==> src/rtl/matmul_cmd_ctrl_pkg.sv <==
// rtl/matmul_cmd_ctrl_pkg.sv - shared constants, FSM encoding and count-to-mask helpers
package matmul_cmd_ctrl_pkg;

    localparam int MM_SIZE    = 8;
    localparam int MM_LOG2    = 3;
    localparam int MM_TIMEOUT = 64;

    localparam logic [1:0] ST_IDLE  = 2'd0;
    localparam logic [1:0] ST_ISSUE = 2'd1;
    localparam logic [1:0] ST_BUSY  = 2'd2;
    localparam logic [1:0] ST_DRAIN = 2'd3;

    typedef logic [MM_LOG2:0]   mm_count_t;
    typedef logic [MM_SIZE-1:0] mm_mask_t;

    function automatic mm_count_t sat_count(input mm_count_t n);
        return (n > mm_count_t'(MM_SIZE)) ? mm_count_t'(MM_SIZE) : n;
    endfunction

    // (1<<n)-1 on the saturated count; a full shift-out yields all ones
    function automatic mm_mask_t count_to_mask(input mm_count_t n);
        mm_mask_t ones;
        ones = '1;
        return ~(ones << sat_count(n));
    endfunction

endpackage

==> src/rtl/matmul_mask_gen.sv <==
// rtl/matmul_mask_gen.sv - saturating count to thermometer validity mask
module matmul_mask_gen
    import matmul_cmd_ctrl_pkg::*;
(
    input  mm_count_t count_i,
    output mm_mask_t  mask_o
);

    assign mask_o = count_to_mask(count_i);

endmodule

==> src/rtl/matmul_cmd_ctrl.sv <==
// rtl/matmul_cmd_ctrl.sv - command sequencer and writeback generator for the 8x8 matmul unit
module matmul_cmd_ctrl
    import matmul_cmd_ctrl_pkg::*;
#(
    parameter int MAT_MUL_SIZE      = MM_SIZE,
    parameter int LOG2_MAT_MUL_SIZE = MM_LOG2,
    parameter int REGIDWIDTH        = 8,
    parameter int NUMLANES          = 8,
    parameter int TIMEOUT           = MM_TIMEOUT
) (
    input  logic                         clk,
    input  logic                         resetn,
    input  logic                         cmd_valid,
    output logic                         cmd_ready,
    input  logic [REGIDWIDTH-1:0]        cmd_dst,
    input  logic [LOG2_MAT_MUL_SIZE:0]   cmd_a_rows,
    input  logic [LOG2_MAT_MUL_SIZE:0]   cmd_a_cols,
    input  logic [LOG2_MAT_MUL_SIZE:0]   cmd_b_cols,
    input  logic [NUMLANES-1:0]          cmd_vmask,
    input  logic                         abort,
    output logic                         mm_activate,
    output logic [MAT_MUL_SIZE-1:0]      mm_mask_a_rows,
    output logic [MAT_MUL_SIZE-1:0]      mm_mask_a_cols,
    output logic [MAT_MUL_SIZE-1:0]      mm_mask_b_rows,
    output logic [MAT_MUL_SIZE-1:0]      mm_mask_b_cols,
    input  logic                         mm_in_progress,
    input  logic                         mm_data_avail,
    output logic                         wb_we,
    output logic [REGIDWIDTH-1:0]        wb_dst,
    output logic [NUMLANES-1:0]          wb_mask,
    output logic                         busy,
    output logic                         cmd_err,
    output logic                         timeout_err
);

    localparam int WD_W = $clog2(TIMEOUT) + 1;

    logic [1:0]                     state_q, state_d;
    logic [WD_W-1:0]                wd_q, wd_d;
    logic [LOG2_MAT_MUL_SIZE:0]     row_q, row_d;
    logic [LOG2_MAT_MUL_SIZE:0]     arows_q, arows_d;
    logic [REGIDWIDTH-1:0]          dst_q, dst_d;
    logic [NUMLANES-1:0]            vmask_q, vmask_d;
    logic [MAT_MUL_SIZE-1:0]        mar_q, mar_d, mac_q, mac_d, mbr_q, mbr_d, mbc_q, mbc_d;
    logic [MAT_MUL_SIZE-1:0]        mar_c, mac_c, mbr_c, mbc_c;
    logic                           ready_q, ready_d;
    logic                           we_q, we_d;
    logic [REGIDWIDTH-1:0]          wbdst_q, wbdst_d;
    logic [NUMLANES-1:0]            wbmask_q, wbmask_d;
    logic                           cerr_q, cerr_d;
    logic                           terr_q, terr_d;
    logic                           accept, zero_cmd, active, abort_act;

    matmul_mask_gen u_mask_a_rows (.count_i(cmd_a_rows), .mask_o(mar_c));
    matmul_mask_gen u_mask_a_cols (.count_i(cmd_a_cols), .mask_o(mac_c));
    matmul_mask_gen u_mask_b_rows (.count_i(cmd_a_cols), .mask_o(mbr_c));
    matmul_mask_gen u_mask_b_cols (.count_i(cmd_b_cols), .mask_o(mbc_c));

    assign active    = (state_q != ST_IDLE);
    assign abort_act = abort & active;
    assign accept    = cmd_valid & ready_q & (state_q == ST_IDLE);
    assign zero_cmd  = (cmd_a_rows == '0) | (cmd_a_cols == '0) | (cmd_b_cols == '0);

    always_comb begin
        state_d  = state_q;
        wd_d     = wd_q;
        row_d    = row_q;
        arows_d  = arows_q;
        dst_d    = dst_q;
        vmask_d  = vmask_q;
        mar_d    = mar_q;
        mac_d    = mac_q;
        mbr_d    = mbr_q;
        mbc_d    = mbc_q;
        we_d     = 1'b0;
        wbdst_d  = wbdst_q;
        wbmask_d = wbmask_q;
        cerr_d   = 1'b0;
        terr_d   = 1'b0;

        case (state_q)
            ST_IDLE: begin
                if (accept) begin
                    if (zero_cmd) begin
                        cerr_d = 1'b1;
                    end else begin
                        arows_d = sat_count(cmd_a_rows);
                        dst_d   = cmd_dst;
                        vmask_d = cmd_vmask;
                        mar_d   = mar_c;
                        mac_d   = mac_c;
                        mbr_d   = mbr_c;
                        mbc_d   = mbc_c;
                        state_d = ST_ISSUE;
                    end
                end
            end
            ST_ISSUE: begin
                wd_d    = '0;
                row_d   = '0;
                state_d = ST_BUSY;
            end
            ST_BUSY: begin
                wd_d = wd_q + 1'b1;
                if (mm_data_avail) begin
                    state_d = ST_DRAIN;
                end else if (wd_d == WD_W'(TIMEOUT - 1)) begin
                    state_d = ST_IDLE;
                    terr_d  = 1'b1;
                end
            end
            default: begin
                if (!mm_data_avail) begin
                    state_d = ST_IDLE;
                end
            end
        endcase

        // The row that moves BUSY into DRAIN is written back like any DRAIN row
        if (((state_q == ST_BUSY) || (state_q == ST_DRAIN)) && mm_data_avail
            && (row_q < arows_q)) begin
            we_d     = 1'b1;
            wbdst_d  = dst_q + REGIDWIDTH'(row_q);
            wbmask_d = vmask_q;
            row_d    = row_q + 1'b1;
        end

        if (abort_act) begin
            state_d = ST_IDLE;
            we_d    = 1'b0;
            terr_d  = 1'b0;
        end

        if (active && (state_d == ST_IDLE)) begin
            mar_d = '0;
            mac_d = '0;
            mbr_d = '0;
            mbc_d = '0;
        end
    end

    // Ready only after a full IDLE cycle, so a returning op never overlaps an accept
    assign ready_d = (state_q == ST_IDLE) && (state_d == ST_IDLE);

    always_ff @(posedge clk) begin
        if (!resetn) begin
            state_q  <= ST_IDLE;
            wd_q     <= '0;
            row_q    <= '0;
            arows_q  <= '0;
            dst_q    <= '0;
            vmask_q  <= '0;
            mar_q    <= '0;
            mac_q    <= '0;
            mbr_q    <= '0;
            mbc_q    <= '0;
            ready_q  <= 1'b1;
            we_q     <= 1'b0;
            wbdst_q  <= '0;
            wbmask_q <= '0;
            cerr_q   <= 1'b0;
            terr_q   <= 1'b0;
        end else begin
            state_q  <= state_d;
            wd_q     <= wd_d;
            row_q    <= row_d;
            arows_q  <= arows_d;
            dst_q    <= dst_d;
            vmask_q  <= vmask_d;
            mar_q    <= mar_d;
            mac_q    <= mac_d;
            mbr_q    <= mbr_d;
            mbc_q    <= mbc_d;
            ready_q  <= ready_d;
            we_q     <= we_d;
            wbdst_q  <= wbdst_d;
            wbmask_q <= wbmask_d;
            cerr_q   <= cerr_d;
            terr_q   <= terr_d;
        end
    end

    assign cmd_ready      = ready_q;
    assign mm_activate    = active;
    assign mm_mask_a_rows = mar_q;
    assign mm_mask_a_cols = mac_q;
    assign mm_mask_b_rows = mbr_q;
    assign mm_mask_b_cols = mbc_q;
    assign wb_we          = we_q & ~abort_act;
    assign wb_dst         = wbdst_q;
    assign wb_mask        = wbmask_q;
    assign busy           = active | mm_in_progress;
    assign cmd_err        = cerr_q;
    assign timeout_err    = terr_q;

endmodule

==> config.mk <==
export PLATFORM = asap7
export DESIGN_NAME = matmul_cmd_ctrl
export DESIGN_NICKNAME = d
export VERILOG_FILES = /design/src/rtl/matmul_cmd_ctrl_pkg.sv /design/src/rtl/matmul_mask_gen.sv /design/src/rtl/matmul_cmd_ctrl.sv
export SDC_FILE = /design/constraint.sdc
export NUM_CORES = 1
export LEC_CHECK = 0
export ABC_AREA = 1
export BUFFER_PORTS_ARGS = -buffer_cell BUFx4_ASAP7_75t_R
export CORE_ASPECT_RATIO = 1.1
export CORE_MARGIN = 1
export CORE_UTILIZATION = 30
export CORNER = WC
export CTS_BUF_LIST = BUFx4_ASAP7_75t_R
export CTS_CLUSTER_SIZE = 24
export DETAILED_ROUTE_END_ITERATION = 12
export PLACE_DENSITY = 0.62
export SYNTH_ARGS = -nofsm -noshare
export SYNTH_HDL_FRONTEND = slang
export SYNTH_SLANG_ARGS = --single-unit
==> constraint.sdc <==
# times in ps, capacitances in fF
create_clock -name clk -period 510 [get_ports clk]
set_input_delay 76.5 -clock clk [delete_from_list [all_inputs] [get_ports clk]]
set_output_delay 76.5 -clock clk [all_outputs]
set_load 1 [all_outputs]
## Yosys cells after proc, flatten, opt, wreduce, memory -nomap -nowiden

Cells that the tools add are included.

| word-level totals | value |
|---|---|
| register bits after elaboration | 77 |
| bits in latches | 0 |
| bits in writable memories | 0 |
| ROM bits | 0 |
| logic and storage cells | 77 |
| memories kept | 0 |

| cells by class | value |
|---|---|
| $add $sub $neg | 3 |
| $mul | 0 |
| divide/modulo/power cells | 0 |
| $lt $le $gt $ge | 4 |
| equal/unequal tests | 4 |
| shift-type cells | 3 |
| muxes and demuxes | 16 |
| bitwise logic cells | 14 |
| reduce and logical (&&, ||, !) cells | 18 |

Operator list:

| kind | count |
|---|---|
| inverter 8 bit | 3 |
| left shift 8 x 4 -> 8 bit, first input constant | 3 |
| 2-to-1 mux 4 bit | 5 |
| one-hot mux 7 bit (2 select lines) | 1 |
| greater-than comparator 4 bit, second input constant | 3 |
| logical NOT 4 bit | 3 |
| 2-to-1 mux 2 bit | 6 |
| adder 8 x 4 -> 8 bit | 1 |
| adder 7 x 1 -> 7 bit, second input constant | 1 |
| equality test 7 x 6 -> 1 bit, second input constant | 1 |
| one-hot mux 2 bit (3 select lines) | 1 |
| AND reduction 3 bit | 2 |
| nonzero test 2 bit | 3 |
| adder 4 x 1 -> 4 bit, second input constant | 1 |
| bitwise AND 1 bit | 4 |
| equality test 2 bit, second input constant | 2 |
| logical AND 1 bit | 4 |
| logical NOT 2 bit | 2 |
| less-than comparator 4 bit | 1 |
| inverter 1 bit | 4 |
| OR reduction 2 bit | 2 |
| OR reduction 4 bit | 1 |
| 2-to-1 mux 1 bit | 3 |
| bitwise OR 1 bit | 3 |
| other kinds (2) | 2 |

## Depth between registers and ports, before layout

Gate-level depths: netlist of the first run.

| logic depth | value |
|---|---|
| depth after elaboration | 10 |
| mapped depth | 13 |
| depth with buffers taken out | 12 |

## Modules after synthesis

Synthesis of the first run repeated with hierarchy kept, for this count alone.

| unflattened totals | value |
|---|---|
| cells, all modules | 591 |
| area total of the unflattened synthesis | 68.191 µm² |

Modules (own cells, without submodules):

| module | times used | cells an instance | area each (µm²) | sequential area each (µm²) |
|---|---|---|---|---|
| matmul_cmd_ctrl | 1 | 530 | 63.219 | 24.786 |
| matmul_mask_gen (u_mask_a_cols ...) | 3 | 15 | 1.225 | 0.000 |
| matmul_mask_gen (u_mask_b_rows) | 1 | 16 | 1.298 | 0.000 |

## Worst setup path before layout of the first run

No wires, ideal clock.

| timing path | value |
|---|---|
| kind | reg-to-reg |
| start point | register row_q[0] |
| end point | register wbdst_q[7] (netlist: wb_dst[7]) |
| arrival | 476.6 ps |
| required time | 480.0 ps |
| setup slack | 3.4 ps |
| stages on the path, launching flop included | 14 |
| path through | DFFHQNx1 > BUFx2 > NOR2x1 > FAx1 > INVx1 > FAx1 > INVx1 > FAx1 > NOR2x1 > NAND2x1 > NOR2x1 > XNOR2x2 > OAI21x1 > AOI21x1 |

| between the ends | value |
|---|---|
| longest elaborated chain between the ends | 2 |

Ends and longest elaborated chain:

| item | line | RTL |
|---|---|---|
| start: declaration | matmul_cmd_ctrl.sv:40 | `logic [LOG2_MAT_MUL_SIZE:0] row_q, row_d;` |
| start signal: assignment | matmul_cmd_ctrl.sv:166 | `row_q <= row_d;` |
| branches (longest 2 deep; another with adder 8 x 4 -> 8 bit) | -- |  |
| end signal: assignment | matmul_cmd_ctrl.sv:176 | `wbdst_q <= wbdst_d;` |
| end: declaration | matmul_cmd_ctrl.sv:48 | `logic [REGIDWIDTH-1:0] wbdst_q, wbdst_d;` |

Several ways; the timed one is not identified.
A chain may end at the register's enable or synchronous reset.

## Final worst setup path of the first run

Ends and elaborated chain as after synthesis.

==> tab_implementation.tex, run 1 <==
\begin{tabular}{lr}
\hline
Metric & Value \\
\hline
\multicolumn{2}{l}{\textbf{Global routing}} \\
\quad Number of global-route vias before repair & 4,016 \\
\quad Total congestion overflow after global routing & 0 \\
\quad Maximum number of pins on one net before global-route repair & 38 \\
\quad Aggregate global-route resource usage & 0.05343 \\
\quad First-pass GRT wire length & 1.889 mm \\
\multicolumn{2}{l}{\textbf{Yosys}} \\
\quad Syn. warnings & 1 \\
\quad Cells after Synth & 491 \\
\quad Prevailing post-synth register cell & DFFHQNx1\_ASAP7\_75t\_R \\
\quad Avg Inst Size Synth & 0.1286 um2 \\
\quad Mapped Nets & 528 \\
\quad Area of the mapped netlist & 63.15 um2 \\
\quad Post-synthesis async set-or-reset flop share & 0 \\
\quad Post-synth cell types & 31 \\
\quad Seq cells post-synth & 77 \\
\quad Portion of the post-synthesis area used by sequential elements & 0.3556 \\
\multicolumn{2}{l}{\textbf{Power}} \\
\quad Max rail drop VDD & 1.170 mV \\
\quad Total power of the final layout & 318.9 uW \\
\quad Pleak & 0.9557 uW \\
\quad Power Dens Cells & 4271 mW/mm2 \\
\multicolumn{2}{l}{\textbf{Timing}} \\
\quad Setup violators final & 0 \\
\quad Highest Clock Rate & 1.971 GHz \\
\quad Transition time at the pin with the least slew margin & 214.0 ps \\
\quad Final Skew & 5.803 ps \\
\quad Min cycle time layout & 507.3 ps \\
\quad Max-slew violations & 0 \\
\quad Setup slack after layout & 2.732 ps \\
\quad Slew margin rel. & 0.3313 \\
\quad Unrepaired setup endpoints after global routing & yes \\
\quad Number of hold violations in the final report & 0 \\
\quad Final TNS setup & 0 ps \\
\quad Final clock period utilization by the worst path & 0.9946 \\
\multicolumn{2}{l}{\textbf{Clock network}} \\
\quad Post-CTS resize count & 0 \\
\quad Root cell of the clock tree & BUFx4\_ASAP7\_75t\_R \\
\quad Clk sink count & 77 \\
\quad CTS buffer count & 9 \\
\quad CTS tree & done \\
\quad Number of buffers on the longest clock path & 2 \\
\quad Clock network latency to the later pin of the worst-skew pair & 93 ps \\
\quad H-tree level count & 3 \\
\quad Register clock-pin slew on the reported worst setup and hold paths & 37 ps \\
\multicolumn{2}{l}{\textbf{Finish}} \\
\quad Antenna Diode Count & 0 \\
\quad Post-synthesis to final-layout area growth & 18.24\% \\
\quad Fin nets & 606 \\
\quad Post-layout utilization of the core & 0.3586 \\
\quad Most common cell after layout, fill and taps aside & BUFx4\_ASAP7\_75t\_R \\
\quad Ratio of cells with drive above 1 in the final layout & 0.3054 \\
\quad Post-route standard cell area excluding fillers & 74.66 um2 \\
\quad Highest-count cells in the layout ignoring fill and taps & BUFx4\_ASAP7\_75t\_R (96), DFFHQNx1\_ASAP7\_75t\_R (77), INVx1\_ASAP7\_75t\_R (76), AOI21x1\_ASAP7\_75t\_R (60), NOR3x1\_ASAP7\_75t\_R (47) \\
\multicolumn{2}{l}{\textbf{Setup path}} \\
\quad Delay of the slowest cell on the worst path & 89 ps \\
\quad WS Path Type & reg -> reg \\
\quad Critical path fanouts, max & 2 \\
\quad Arrival time reported for the critical path endpoint & 578 ps \\
\quad Critical-path top delay cell & DFFHQNx1\_ASAP7\_75t\_R \\
\quad Critical path launch point type & register \\
\quad Crit. End Element & register \\
\quad Chain of cells forming the critical path & NOR2x1 > FAx1 > INVx1 > FAx1 > INVx1 > FAx1 > NOR2x1 > NAND2x1 > NOR2x1 > XNOR2x2 > OAI21x1 > AOI21x1 \\
\quad CP Data Required Time & 581 ps \\
\multicolumn{2}{l}{\textbf{Worst hold path}} \\
\quad Class of the worst hold path & in -> reg \\
\multicolumn{2}{l}{\textbf{Run}} \\
\quad Max capacitance violation total & 0 \\
\multicolumn{2}{l}{\textbf{Floorplanning}} \\
\quad I/O pin cnt & 88 \\
\quad Initial cell density of the core & 0.3033 \\
\quad Standard cell core area & 208.2 um2 \\
\quad Row count & 56 \\
\quad Die outline area & 272.5 um2 \\
\quad Die Ht & 17.22 um \\
\quad DIE WIDTH & 15.83 um \\
\multicolumn{2}{l}{\textbf{Detailed routing}} \\
\quad WL per Instance & 1.677 um \\
\quad Antenna Violating Nets Remaining & 0 \\
\quad Total number of vias & 4,009 \\
\quad Post-Route WL & 1.149 mm \\
\quad Initial DRC count & 41 \\
\quad DRC violations left & 0 \\
\quad Vias per cell & 5.853 \\
\quad Length of the first detailed-routing pass in iterations & 3 \\
\multicolumn{2}{l}{\textbf{Placement}} \\
\quad IO buf count & 87 \\
\quad Placed wire-length estimate after detailed placement & 889.3 um \\
\quad RD Place Congestion & 0.5437 \\
\quad Setup slack at placement & 5.577 ps \\
\quad Instance area at placement & 73.13 um2 \\
\multicolumn{2}{l}{\textbf{Status}} \\
\quad Status & complete, no violations \\
\hline
\end{tabular}
[synth_stat cells (3+ instances only)]
cell | number | area [um2]
FAx1_ASAP7_75t_R | 3 | 0.6124
BUFx2_ASAP7_75t_R | 26 | 1.895
AO21x1_ASAP7_75t_R | 10 | 0.8748
OR2x2_ASAP7_75t_R | 13 | 1.137
OAI21x1_ASAP7_75t_R | 21 | 2.449
NOR3x1_ASAP7_75t_R | 47 | 7.538
NAND2x1_ASAP7_75t_R | 39 | 3.412
XOR2x2_ASAP7_75t_R | 8 | 1.283
AOI21x1_ASAP7_75t_R | 60 | 6.998
OA21x2_ASAP7_75t_R | 14 | 1.429
DFFHQNx1_ASAP7_75t_R | 77 | 22.45
INVx1_ASAP7_75t_R | 77 | 3.368
NOR2x1_ASAP7_75t_R | 46 | 4.024
BUFx3_ASAP7_75t_R | 7 | 0.6124
AND3x1_ASAP7_75t_R | 10 | 0.8748
AND2x2_ASAP7_75t_R | 8 | 0.6998
OR3x1_ASAP7_75t_R | 4 | 0.3499
[final timing paths]
| kind | from | to | slack (ps) | depth (start not counted) |
|---|---|---|---|---|
| max reg2reg | row_q[0]$_SDFFE_PN0P_ | wb_dst[7]$_SDFFE_PN0P_ | 3 | 12 |
| min | cmd_vmask[5] | vmask_q[5]$_SDFFE_PN0P_ | 24 | 3 |
| min reg2reg | vmask_q[3]$_SDFFE_PN0P_ | vmask_q[3]$_SDFFE_PN0P_ | 77 | 1 |
| max | row_q[0]$_SDFFE_PN0P_ | wb_dst[7]$_SDFFE_PN0P_ | 3 | 12 |
[metal layers]
layer / track usage / routed length (um) / vias to the layer above / share of wire
M3: 0.1048 / 558 / 176 / 0.49
M4: 0.02629 / 105 / 39 / 0.091
M5: 0.01392 / 32 / 0 / 0.028
M1: - / - / 1689 / -
M6: 0 / 0 / 0 / 0
M7: 0 / 0 / - / 0
M2: 0.1164 / 452 / 2105 / 0.39
[where the power goes]
part           internal (uW)  switching, uW
registers                155           6.73
clock network           27.9           48.4
logic                   36.3           43.9
total                    219           99.0
[metrics by stage]
step,cells,hold slack (ps)
3_3_place_gp,667,76.76
4_1_cts,682,20.85
5_1_grt,685,16.27
3_5_place_dp,667,78.03
6_report,685,24.19
2_1_floorplan,491,74.59
[kinds of logic after synthesis]
kind of cell               after synthesis  share of synthesized area
DFF                                     77                     0.3556
xor gates and xnor gates                 9                    0.02286
AOI/OAI and AO/OA                      111                     0.1986
buffers and inverters                  118                     0.1113
adders and majority gates                4                    0.01178
and+or+nand+nor                        172                     0.2999
[worst max-delay path: cells and delay by family, from the launching register on]
kind | cells | cell delay [ps]
flops | 1 | 89
fa+ha+maj | 3 | 120
xor+xnor | 1 | 48
buf+inv | 2 | 58
compound gates | 2 | 41
simple gates | 4 | 128
[state kept, by name, indices dropped and copies added (netlist names), 2 cells and up]
name            cells
wb_mask             8
arows_q             4
wb_dst              8
dst_q               8
mm_mask_a_rows      8
mm_mask_b_cols      8
state_q             2
mm_mask_b_rows      8
vmask_q             8
row_q               4
wd_q                7
[repair_timing]
action / in CTS / in global routing
hold buffers: 0 / 0
setup endpoints to repair: 0 / 1
setup buffers: 0 / 3
[area by class of cell]
type | instances | area [um2]
clock buffer | 9 | 0.9185
sequential | 77 | 22.45
fill | 1009 | 133.5
multi-input combinational | 296 | 33.68
clock inverter | 6 | 0.3937
timing repair buffer | 105 | 10.34
inverter | 80 | 3.616
tap | 112 | 3.266
Note: power is estimated with default switching activity, not from simulation.
==> inputs of run 2 (changes only) <==
--- a/config.mk
+++ b/config.mk
@@ -6,7 +6,9 @@
 export NUM_CORES = 1
 export LEC_CHECK = 0
 export ABC_AREA = 1
+export ABC_CLOCK_PERIOD_IN_PS = 510
 export BUFFER_PORTS_ARGS = -buffer_cell BUFx4_ASAP7_75t_R
+export CAP_MARGIN = 15
 export CORE_ASPECT_RATIO = 1.1
 export CORE_MARGIN = 1
 export CORE_UTILIZATION = 30
@@ -14,7 +16,9 @@
 export CTS_BUF_LIST = BUFx4_ASAP7_75t_R
 export CTS_CLUSTER_SIZE = 24
 export DETAILED_ROUTE_END_ITERATION = 12
-export PLACE_DENSITY = 0.62
+export PLACE_DENSITY = 0.61
 export SYNTH_ARGS = -nofsm -noshare
 export SYNTH_HDL_FRONTEND = slang
+export SYNTH_HIERARCHICAL = 1
+export SYNTH_MINIMUM_KEEP_SIZE = 0
 export SYNTH_SLANG_ARGS = --single-unit
==> run 2 against run 1 <==
Compared with the run above: synthesized cell count up 20%; die area is 7.0% higher; clock-buffer cell count increased by 1; non-clock buffer count shrank 2; register-to-register slack improved by 20 ps; clock skew grew 1.0 ps; design area rose by 8.3%; core utilization increased by 0.22 points; maximum frequency grew 4.1%; highest routed layer unchanged.
==> tab_implementation.tex, run 2 <==
\begin{tabular}{lr}
\hline
Metric & Value \\
\hline
\multicolumn{2}{l}{\textbf{Timing}} \\
\quad Highest Clock Rate & 2.052 GHz \\
\quad Final Skew & 6.825 ps \\
\quad Number of hold violations in the final report & 0 \\
\quad Min cycle time layout & 487.3 ps \\
\quad Setup violators final & 0 \\
\quad Unrepaired setup endpoints after global routing & no \\
\quad Final clock period utilization by the worst path & 0.9555 \\
\quad Max-slew violations & 0 \\
\quad Setup slack after layout & 22.69 ps \\
\quad Slew margin rel. & 0.5241 \\
\quad Transition time at the pin with the least slew margin & 152.3 ps \\
\multicolumn{2}{l}{\textbf{Detailed routing}} \\
\quad Total number of vias & 4,457 \\
\quad M2 wire length & 538 um \\
\quad DRC violations left & 0 \\
\quad Post-Route WL & 1.241 mm \\
\quad WL per Instance & 1.563 um \\
\quad Vias per cell & 5.613 \\
\quad Length of the first detailed-routing pass in iterations & 4 \\
\quad Antenna Violating Nets Remaining & 0 \\
\quad M3 wire length & 570 um \\
\quad Initial DRC count & 77 \\
\quad Detailed-routed wire length on M4 & 94 um \\
\multicolumn{2}{l}{\textbf{Yosys}} \\
\quad Prevailing post-synth register cell & DFFHQNx1\_ASAP7\_75t\_R \\
\quad Avg Inst Size Synth & 0.1154 um2 \\
\quad Commonest cells post-synth & NOR2x1\_ASAP7\_75t\_R (120), INVx1\_ASAP7\_75t\_R (112), DFFHQNx1\_ASAP7\_75t\_R (85), AOI21x1\_ASAP7\_75t\_R (54), NAND2x1\_ASAP7\_75t\_R (38) \\
\quad Syn. warnings & 36 \\
\quad Post-synth cell types & 27 \\
\quad Area of the mapped netlist & 68.19 um2 \\
\quad Post-synthesis cell type with the largest combined area & DFFHQNx1\_ASAP7\_75t\_R \\
\quad Seq cells post-synth & 85 \\
\quad Mapped Nets & 628 \\
\quad Portion of synthesized cell area occupied by the leading cell type & 0.3635 \\
\quad Most frequent cell after synthesis & NOR2x1\_ASAP7\_75t\_R \\
\quad Largest cells by area after synthesis & DFFHQNx1\_ASAP7\_75t\_R (36\%), NOR2x1\_ASAP7\_75t\_R (15\%), AOI21x1\_ASAP7\_75t\_R (9.2\%), INVx1\_ASAP7\_75t\_R (7.2\%), NAND2x1\_ASAP7\_75t\_R (4.9\%) \\
\quad Portion of the post-synthesis area used by sequential elements & 0.3635 \\
\quad Post-synthesis async set-or-reset flop share & 0 \\
\quad Cells after Synth & 591 \\
\multicolumn{2}{l}{\textbf{Placement}} \\
\quad RD Place Congestion & 0.5369 \\
\quad Placed wire-length estimate after detailed placement & 919.6 um \\
\quad IO buf count & 87 \\
\quad Setup slack at placement & 15.72 ps \\
\multicolumn{2}{l}{\textbf{Global routing}} \\
\quad Total congestion overflow after global routing & 0 \\
\quad Aggregate global-route resource usage & 0.05440 \\
\quad Maximum number of pins on one net before global-route repair & 39 \\
\quad Number of global-route vias before repair & 4,370 \\
\quad First-pass GRT wire length & 2.061 mm \\
\multicolumn{2}{l}{\textbf{Clock network}} \\
\quad Register clock-pin slew on the reported worst setup and hold paths & 40 ps \\
\quad Root cell of the clock tree & BUFx4\_ASAP7\_75t\_R \\
\quad Post-CTS Hold Buffers & 0 \\
\quad CTS buffer count & 9 \\
\quad H-tree level count & 3 \\
\quad Number of buffers on the longest clock path & 2 \\
\quad Clk sink count & 85 \\
\quad Clock network latency to the later pin of the worst-skew pair & 94 ps \\
\quad CTS tree & done \\
\multicolumn{2}{l}{\textbf{Finish}} \\
\quad Post-synthesis to final-layout area growth & 18.58\% \\
\quad Fin nets & 711 \\
\quad Ratio of cells with drive above 1 in the final layout & 0.3068 \\
\quad Antenna Diode Count & 0 \\
\quad Highest-count cells in the layout ignoring fill and taps & NOR2x1\_ASAP7\_75t\_R (120), INVx1\_ASAP7\_75t\_R (110), BUFx4\_ASAP7\_75t\_R (97), DFFHQNx1\_ASAP7\_75t\_R (85), AOI21x1\_ASAP7\_75t\_R (54) \\
\quad Most common cell after layout, fill and taps aside & NOR2x1\_ASAP7\_75t\_R \\
\quad Post-layout utilization of the core & 0.3608 \\
\multicolumn{2}{l}{\textbf{Floorplanning}} \\
\quad I/O pin cnt & 88 \\
\quad Die outline area & 291.6 um2 \\
\quad DIE WIDTH & 16.37 um \\
\quad Initial cell density of the core & 0.3043 \\
\quad Row count & 58 \\
\quad Standard cell core area & 224.1 um2 \\
\quad Die Ht & 17.81 um \\
\multicolumn{2}{l}{\textbf{Setup path}} \\
\quad Critical path fanouts, max & 3 \\
\quad Critical path launch point type & register \\
\quad WS Path Type & reg -> reg \\
\quad Delay of the slowest cell on the worst path & 89 ps \\
\quad Crit. End Element & register \\
\quad Arrival time reported for the critical path endpoint & 558 ps \\
\quad CP Data Required Time & 581 ps \\
\quad Chain of cells forming the critical path & NOR2x1 > FAx1 > INVx1 > FAx1 > INVx1 > FAx1 > NOR2x1 > NAND2x1 > NOR2x1 > XOR2x2 > OAI21x1 > AOI21x1 \\
\quad Critical-path top delay cell & DFFHQNx1\_ASAP7\_75t\_R \\
\multicolumn{2}{l}{\textbf{Run}} \\
\quad Max capacitance violation total & 0 \\
\multicolumn{2}{l}{\textbf{Power}} \\
\quad Max rail drop VDD & 1.053 mV \\
\quad Pleak & 1.073 uW \\
\quad Power Dens Cells & 4617 mW/mm2 \\
\multicolumn{2}{l}{\textbf{Status}} \\
\quad Status & complete, no violations \\
\multicolumn{2}{l}{\textbf{Worst hold path}} \\
\quad Class of the worst hold path & in -> reg \\
\hline
\end{tabular}
## run 2: cell count changes in the layout (fill, tap and decap cells not counted), moves of 8 or more
cell	before	now
NOR2x1_ASAP7_75t_R	46	120
NOR3x1_ASAP7_75t_R	47	2
INVx1_ASAP7_75t_R	76	110
AND2x2_ASAP7_75t_R	8	33
OA21x2_ASAP7_75t_R	14	32
AO21x1_ASAP7_75t_R	9	21
OR2x2_ASAP7_75t_R	13	1
DFFHQNx1_ASAP7_75t_R	77	85
## run 2: critical path, delay by kind of cell, from the launching register on
kind / cells / cell delay (ps)
AO/OA/AOI/OAI: 2 / 38
XOR/XNOR: 1 / 54
adder cells (fa/ha/maj): 3 / 113
buffers and inverters: 2 / 53
flip-flops: 1 / 89
AND/OR/NAND/NOR: 4 / 117
## run 2: cell families (layout without fill, tap and decap cells)
kind of cell / count (synthesis) / count (layout) / synth area share
compound gates: 128 / 128 / 0.2048
xor+xnor: 7 / 7 / 0.01646
flops: 85 / 85 / 0.3635
buf+inv: 148 / 235 / 0.1127
fa+ha+maj: 5 / 5 / 0.01283
simple gates: 218 / 218 / 0.2897
## run 2: final cells by class
class	instances	area, um2
fillers	1166	143.2
repair buffers	103	10.38
clock inverters	5	0.3499
clock buffers	10	1.021
flip-flops and latches	85	24.79
well taps	116	3.383
inverters	117	5.220
multi-input cells	358	35.72
## run 2: worst paths after layout
path | from | end | slack, ps | cells after the start
min reg2reg | wb_dst[7]$_SDFFE_PN0P_ | wb_dst[7]$_SDFFE_PN0P_ | 80 | 1
max | dst_q[0]$_SDFFE_PN0P_ | wb_dst[7]$_SDFFE_PN0P_ | 23 | 12
max reg2reg | dst_q[0]$_SDFFE_PN0P_ | wb_dst[7]$_SDFFE_PN0P_ | 23 | 12
min | mm_data_avail | timeout_err$_SDFF_PP0_ | 21 | 3
## run 2: report_power, final
part	internal [uW]	total [uW]	switching [uW]
combinational	50.6	105	53.5
clock	30.5	83.6	53.0
sequential	176	185	8.46
## run 2: what timing repair did
action	in CTS	in global routing
setup endpoints to repair	0	1
gates resized for setup	0	1
setup buffers	0	2
## run 2: per-stage QoR
stage | instances | cell area (um2) | total power [uW] | hold slack, ps | setup TNS (ps)
global route | 794 | 80.86 | 388.8 | 13.33 | 0
detailed placement | 777 | 79.33 | 297.9 | 79.83 | 0
CTS | 792 | 80.70 | 378.2 | 18.01 | 0
global placement | 777 | 79.33 | 297.9 | 81.85 | 0
floorplan | 591 | 68.21 | 267.5 | 75.61 | -14.83
finish | 794 | 80.86 | 373.4 | 21.24 | 0
## run 2: routing by layer
metal / track usage / share of wire
M7: 0 / 0
M6: 0 / 0
M5: 0.01833 / 0.031
M4: 0.01958 / 0.076
M3: 0.1018 / 0.46
M2: 0.1276 / 0.43
